[src/rtl/ram_sp_req_ctrl.sv]
`default_nettype none
// ============================================================================
// Module      : ram_sp_req_ctrl
// Description : Request-side controller for a single-port write-first block
//               RAM. It accepts valid/ready read/write requests and drives the
//               RAM port in the same cycle. It tracks the fixed RAM read latency
//               with a tag pipeline and returns read data in request order
//               through a credit-protected first-word-fall-through FIFO.
// Revision    : 1.0 - initial release
// ============================================================================
module ram_sp_req_ctrl #(
  parameter int WORD_BIT_WIDTH = 32,
  parameter int DEPTH          = 8,
  parameter int READ_LATENCY   = 1,
  localparam int AW            = $clog2(DEPTH),
  localparam int BE_W          = WORD_BIT_WIDTH / 8
) (
  input  logic                      i_clk,
  input  logic                      i_sync_rst,
  input  logic                      i_req_valid,
  output logic                      o_req_ready,
  input  logic                      i_req_we,
  input  logic [AW-1:0]             i_req_addr,
  input  logic [WORD_BIT_WIDTH-1:0] i_req_data,
  input  logic [BE_W-1:0]           i_req_byte_en,
  output logic                      o_ram_we,
  output logic [AW-1:0]             o_ram_word_addr,
  output logic [WORD_BIT_WIDTH-1:0] o_ram_data,
  output logic [BE_W-1:0]           o_ram_wr_byte_en,
  input  logic [WORD_BIT_WIDTH-1:0] i_ram_data,
  output logic                      o_rsp_valid,
  input  logic                      i_rsp_ready,
  output logic [WORD_BIT_WIDTH-1:0] o_rsp_data
);

  // The FIFO must hold every read in flight: latency stages, capture, and one
  // cycle for the response fire to return its credit.
  localparam int RSP_DEPTH = READ_LATENCY + 2;
  localparam int CNT_W     = $clog2(RSP_DEPTH + 1);
  localparam int PTR_W     = $clog2(RSP_DEPTH);

  localparam logic [CNT_W-1:0] C_RSP_DEPTH = CNT_W'(RSP_DEPTH);
  localparam logic [PTR_W-1:0] C_PTR_LAST  = PTR_W'(RSP_DEPTH - 1);

  generate
    if (READ_LATENCY != 1 && READ_LATENCY != 2) begin : g_bad_latency
      $error("ram_sp_req_ctrl: READ_LATENCY must be 1 or 2");
    end
  endgenerate

  logic                      w_req_fire;
  logic                      w_rd_fire;
  logic                      w_rsp_fire;
  logic                      w_push;
  logic [CNT_W-1:0]          r_outstanding;
  logic [READ_LATENCY-1:0]   r_tag;
  logic [WORD_BIT_WIDTH-1:0] r_fifo [RSP_DEPTH];
  logic [PTR_W-1:0]          r_wr_ptr;
  logic [PTR_W-1:0]          r_rd_ptr;
  logic [CNT_W-1:0]          r_count;

  // Pointer advance with explicit wrap, since the depth need not be a power of 2.
  function automatic logic [PTR_W-1:0] f_ptr_next(input logic [PTR_W-1:0] p);
    return (p == C_PTR_LAST) ? '0 : p + PTR_W'(1);
  endfunction

  // Handshakes, credit check and RAM port pass-through.
  always_comb begin
    o_req_ready      = !i_sync_rst && (i_req_we || (r_outstanding < C_RSP_DEPTH));
    w_req_fire       = i_req_valid && o_req_ready;
    w_rd_fire        = w_req_fire && !i_req_we;
    o_ram_we         = w_req_fire && i_req_we;
    o_ram_word_addr  = i_req_addr;
    o_ram_data       = i_req_data;
    o_ram_wr_byte_en = o_ram_we ? i_req_byte_en : '0;
    o_rsp_valid      = (r_count != '0);
    o_rsp_data       = r_fifo[r_rd_ptr];
    w_rsp_fire       = o_rsp_valid && i_rsp_ready;
    w_push           = r_tag[READ_LATENCY-1];
  end

  // Reads accepted but not yet returned; no same-cycle credit return.
  always_ff @(posedge i_clk) begin
    if (i_sync_rst) begin
      r_outstanding <= '0;
    end else begin
      case ({w_rd_fire, w_rsp_fire})
        2'b10:   r_outstanding <= r_outstanding + CNT_W'(1);
        2'b01:   r_outstanding <= r_outstanding - CNT_W'(1);
        default: r_outstanding <= r_outstanding;
      endcase
    end
  end

  // Tag pipeline marks which RAM output cycles carry requested read data.
  always_ff @(posedge i_clk) begin
    if (i_sync_rst) begin
      r_tag <= '0;
    end else begin
      r_tag[0] <= w_rd_fire;
      for (int i = 1; i < READ_LATENCY; i++) begin
        r_tag[i] <= r_tag[i-1];
      end
    end
  end

  // Response FIFO storage; contents need no reset since the count gates them.
  always_ff @(posedge i_clk) begin
    if (w_push) begin
      r_fifo[r_wr_ptr] <= i_ram_data;
    end
  end

  // Response FIFO pointers and occupancy.
  always_ff @(posedge i_clk) begin
    if (i_sync_rst) begin
      r_wr_ptr <= '0;
      r_rd_ptr <= '0;
      r_count  <= '0;
    end else begin
      if (w_push) begin
        r_wr_ptr <= f_ptr_next(r_wr_ptr);
      end
      if (w_rsp_fire) begin
        r_rd_ptr <= f_ptr_next(r_rd_ptr);
      end
      case ({w_push, w_rsp_fire})
        2'b10:   r_count <= r_count + CNT_W'(1);
        2'b01:   r_count <= r_count - CNT_W'(1);
        default: r_count <= r_count;
      endcase
    end
  end

  // The credit scheme guarantees a push never lands on a full FIFO.
  always_ff @(posedge i_clk) begin
    if (!i_sync_rst && w_push && !w_rsp_fire) begin
      a_no_overflow: assert (r_count < C_RSP_DEPTH);
    end
  end

endmodule
`default_nettype wire

[config.mk]
export PLATFORM = ihp-sg13g2
export DESIGN_NAME = ram_sp_req_ctrl
export DESIGN_NICKNAME = d
export VERILOG_FILES = /design/src/rtl/ram_sp_req_ctrl.sv
export SDC_FILE = /design/constraint.sdc
export NUM_CORES = 1
export LEC_CHECK = 0
export BUFFER_PORTS_ARGS = -buffer_cell sg13g2_buf_2
export CORE_ASPECT_RATIO = 1.2
export CORE_MARGIN = 22
export CORE_UTILIZATION = 26
export CTS_BUF_LIST = sg13g2_buf_2 sg13g2_buf_4 sg13g2_buf_8
export DETAILED_ROUTE_END_ITERATION = 7
export HOLD_SLACK_MARGIN = 0.03
export SYNTH_ARGS = -nofsm -noshare
export SYNTH_HDL_FRONTEND = slang
export SYNTH_SLANG_ARGS = --single-unit
[constraint.sdc]
create_clock -name i_clk -period 1 [get_ports i_clk]
set_input_delay 0 -clock i_clk [delete_from_list [all_inputs] [get_ports i_clk]]
set_output_delay 0 -clock i_clk [all_outputs]
set_load 0.01 [all_outputs]
== Yosys cells after proc, flatten, opt, wreduce, memory -nomap -nowiden ==
Memories as Yosys holds them, arrays and structs flattened. A register that Yosys moved wholly into a read port is not among the register bits.
Cells that the tools add are included.
Storage, ports and cells
  output and inout port bits: 74
  RAM bits: 96
  memories kept: 1
  register bits after elaboration: 9
  logic and storage cells: 39
  input port bits: 76
Memory list
  r_fifo: depth 3, bits a word 32, rd ports 1, clocked after memory_dff 1, wr ports 1, RTL line 57  | logic [WORD_BIT_WIDTH-1:0] r_fifo [RSP_DEPTH];
Operators by class
  add/subtract/negate cells: 6
  muxes and demuxes: 9
  order comparisons: 1
  reductions and logical operators: 11
  eq/ne operators: 6
Operators with widths (count)
  2-bit by 1-bit adder with 2-bit output (second input constant): 4
  2-bit == test (second input constant): 4
  2-bit two-way mux: 4
  2-bit one-hot mux with 2 select lines: 2
  2-bit nonzero test: 3
  1-bit logical AND: 5
  2-bit by 1-bit == test with 1-bit output (second input constant): 2
  4-bit two-way mux: 1
  2-bit by 1-bit subtractor with 2-bit output (second input constant): 2
  1-bit logical NOT: 2
  2-bit < comparator (second input constant): 1
  1-bit two-way mux: 2
  1-bit logical OR: 1

== Depth between registers and ports, before layout ==
  depth in word-level cells: 7
  gate-level depth with buffers: 7
  gate-level depth less buffers: 4

== Worst setup path before layout ==
No wires, ideal clock.
  path kind: flip-flop to flip-flop
  start: register r_tag
  end: memory r_fifo[0][10]
  setup time: 0.122 ns
  cell stages (with the launch flop): 7
  path slack: 0.095 ns
  data arrival time: 0.783 ns
  cells stage by stage: dfrbpq_1 -> buf_8 -> nor2b_2 -> nor2b_2 -> buf_8 -> buf_16 -> mux2_1
Between the ends
  cells in the longest elaborated chain, start to end: 2
Ends and longest elaborated chain
  start: declaration: RTL line 56  | logic [READ_LATENCY-1:0] r_tag;
  start signal: indexed assignment: RTL line 102  | r_tag[i] <= r_tag[i-1];
  1-bit two-way mux: RTL line 109  | if (w_push) begin
  1-bit two-way mux (not written as such): RTL line 110  | r_fifo[r_wr_ptr] <= i_ram_data;
  end: declaration: RTL line 57
No other way between the ends.

==> flow_summary.json <==
{
  "status": "finished with violations",
  "violations": "fanout limit, setup timing",
  "syn_area_per_cell_um2": 20.8,
  "worstSetupPathType": "reg2out",
  "post_dp_cell_area_um2": 10600,
  "dieHeight_um": 251,
  "clock_sinks": 107,
  "ir_drop_mv": 7.24,
  "firstDrtPassIters": 4,
  "n_fill_cell": 2195,
  "num_vias": 3540,
  "start_util": 0.264,
  "crit_path_top_delay_cell": "dfrbpq_2",
  "utilization": 0.361,
  "clk_latency_ps": 230,
  "synth_cells": 444,
  "synthXorXnorAreaFrac": 0.00470,
  "drc": 0,
  "ant_nets": 0,
  "max-cap-violations": 0,
  "worst_path_most_repeated_cell": "buf_8",
  "synth-compound-area-share": 0.0716,
  "layout_commonest_cell": "tiehi",
  "post-place-ws_ps": 63.9,
  "path_cells": "buf_8 -> buf_8 -> nor2b_1 -> a21oi_1 -> o21ai_1 -> buf_2",
  "netlist_area_um2": 9260,
  "cts.clk_slew.worst_paths_ps": 40,
  "multi_input_area_um2": 3410,
  "drv_fanout": 1,
  "drt-metal2-wl_mm": 10.7,
  "numPortBuffers": 79,
  "required_ps": 1000,
  "dp_hpwl_mm": 12.1,
  "synth-seq-cells": 107,
  "tightest_slew_ps": 177,
  "crit_family": "buffers and inverters",
  "crit_path_max_fanout": 5,
  "fin_skew_ps": 2.36,
  "p_leak_nw": 1500,
  "wl_per_cell_um": 26.4,
  "htreeDepth": 4,
  "wl_mm": 18.7,
  "critPathMaxStageDelay_ps": 200,
  "clockRootBuffer": "buf_8",
  "synth-seq-area-share": 0.566,
  "cts_tree": "done",
  "drt_iter0_drc": 78,
  "clockBufferDepth": 2,
  "cp.arrival_ps": 1000,
  "crit_buf_inv": 3,
  "wl_metal3_mm": 7.91,
  "cts_made_buffers": 17,
  "syn_to_final_growth_pct": 36.8,
  "yosys.area_share.simple": 0.0866,
  "setup_slack_ps": -4.79,
  "start_kind": "flip-flop",
  "final_nets": 782,
  "drv_slew": 0,
  "rsz0062_at_grt": "yes",
  "totalPowerFinal_mw": 11.1,
  "die_w_um": 216,
  "antenna_cells": 0,
  "synthMuxAreaShare": 0.190,
  "drive_gt1_frac": 0.237,
  "antenna_found_initial": 0,
  "layout.cells.non_filler": 709,
  "slew_headroom": 0.929,
  "grt_pass1_vias": 3866,
  "power_density_nw_per_um2": 877,
  "grtUsageTotal": 0.0468,
  "holdCritPathClass": "in2reg",
  "final_cell_mix": "107 x tiehi, 104 x dfrbpq_1, 97 x mux2_1",
  "fmax_mhz": 995,
  "dp_cells": 608,
  "fin_crit_sh": 1.00,
  "synth.distinct_cells": 25,
  "well_tap_count": 0,
  "grt_max_degree": 17,
  "rows": 54,
  "wl_metal4_um": 102,
  "register_area_um2": 5250,
  "hold_violations": 0,
  "endpoint_kind": "output port",
  "globalplace.congestion": 0.504,
  "fin_crit_ps": 1000,
  "yosysWarnings": 1,
  "synth_comb_area_leader": "multiplexers",
  "coreArea_um2": 35100,
  "die_area_um2": 54200,
  "final_area_um2": 12700,
  "detail_route.vias_per_cell": 4.99,
  "overflow": 0,
  "finalSetupViolations": 1,
  "pin_count": 150,
  "grt_pass1_wl_mm": 28.0
}
==> logic make-up (layout without fill, tap and decap cells) <==
group / count (synthesis) / in the layout
other: 1 / 107
buffers and inverters: 69 / 228
multiplexers: 97 / 97
XOR/XNOR: 3 / 3
AO/OA/AOI/OAI: 73 / 73
AND/OR/NAND/NOR: 94 / 94
flip-flops: 107 / 107
==> synth_stat cells <==
cell type	count	area share
buf_16	3	0.015
buf_2	11	0.011
nor3_1	4	0.0039
nand2b_1	2	0.0020
nand3_1	1	0.00098
dfrbpq_1	107	0.57
tiehi	1	0.00078
nand2_1	34	0.027
xor2_1	1	0.0016
nor2_1	6	0.0047
buf_4	4	0.0063
o21ai_1	34	0.033
nand3b_1	1	0.0014
buf_1	42	0.033
a21oi_1	39	0.038
or2_1	1	0.00098
nor2b_2	3	0.0041
mux2_1	97	0.19
and2_1	5	0.0049
inv_1	4	0.0024
buf_8	5	0.013
xnor2_1	2	0.0031
nor4_1	2	0.0024
and3_1	1	0.0014
nor2b_1	34	0.033
==> per-stage QoR <==
stage | setup TNS, ps | hold WS (ps)
global route | -1840 | 35.0
finish | -4.79 | 52.3
CTS | -296 | 37.6
detailed placement | 0 | 0.0401
floorplan | 0 | 66.9
global placement | 0 | 0.0401
==> layout make-up <==
type,count,area share
Tie cell,107,0.0613
Multi-Input combinational cell,267,0.269
Timing Repair Buffer,202,0.220
Clock inverter,5,0.00215
Clock buffer,17,0.0317
Sequential cell,107,0.414
Inverter,4,0.00172
==> per-layer routing <==
metal | share of wire | GRT usage
Metal2 | 0.57 | 0.120
Metal4 | 0.0055 | 0
Metal5 | 0.00032 | 0
Metal3 | 0.42 | 0.0727
==> state kept, by name, indices dropped and copies added (netlist names), named ones only <==
register and count:
r_count 2, r_fifo 96, r_outstanding 2, r_rd_ptr 2
r_tag 1, r_wr_ptr 2
==> repair_timing <==
| item | in CTS | in global routing |
|---|---|---|
| gates resized for setup | 16 | 46 |
| pin swaps | 4 | 21 |
| setup endpoints to repair | 22 | 43 |
| setup buffers | 5 | 4 |
| endpoints found under the hold margin | 135 | 0 |
| hold buffers | 70 | 0 |
==> power breakdown <==
| part | internal [mW] | switching, mW |
|---|---|---|
| combinational | 1.17 | 0.731 |
| clock | 1.26 | 1.06 |
| sequential | 6.64 | 0.254 |
| total | 9.07 | 2.04 |
==> worst reg2reg max path: stages (launching register included) <==
cell	delay [ps]
dfrbpq_2	190
nor2b_2	110
nor2b_2	140
buf_8	110
buf_8	90
mux2_1	170
==> final timing paths <==
kind                            from                      end  slack, ps  depth (start not counted)
max                        flip-flop            o_rsp_data[1]         -5                          6
min                      i_req_valid         r_tag$_SDFF_PP0_         50                          3
max reg2reg         r_tag$_SDFF_PP0_  r_fifo[0][10]$_DFFE_PP_         70                          5
min reg2reg  r_fifo[0][22]$_DFFE_PP_  r_fifo[0][22]$_DFFE_PP_        310                          1
Note: power is estimated with default switching activity, not from simulation.
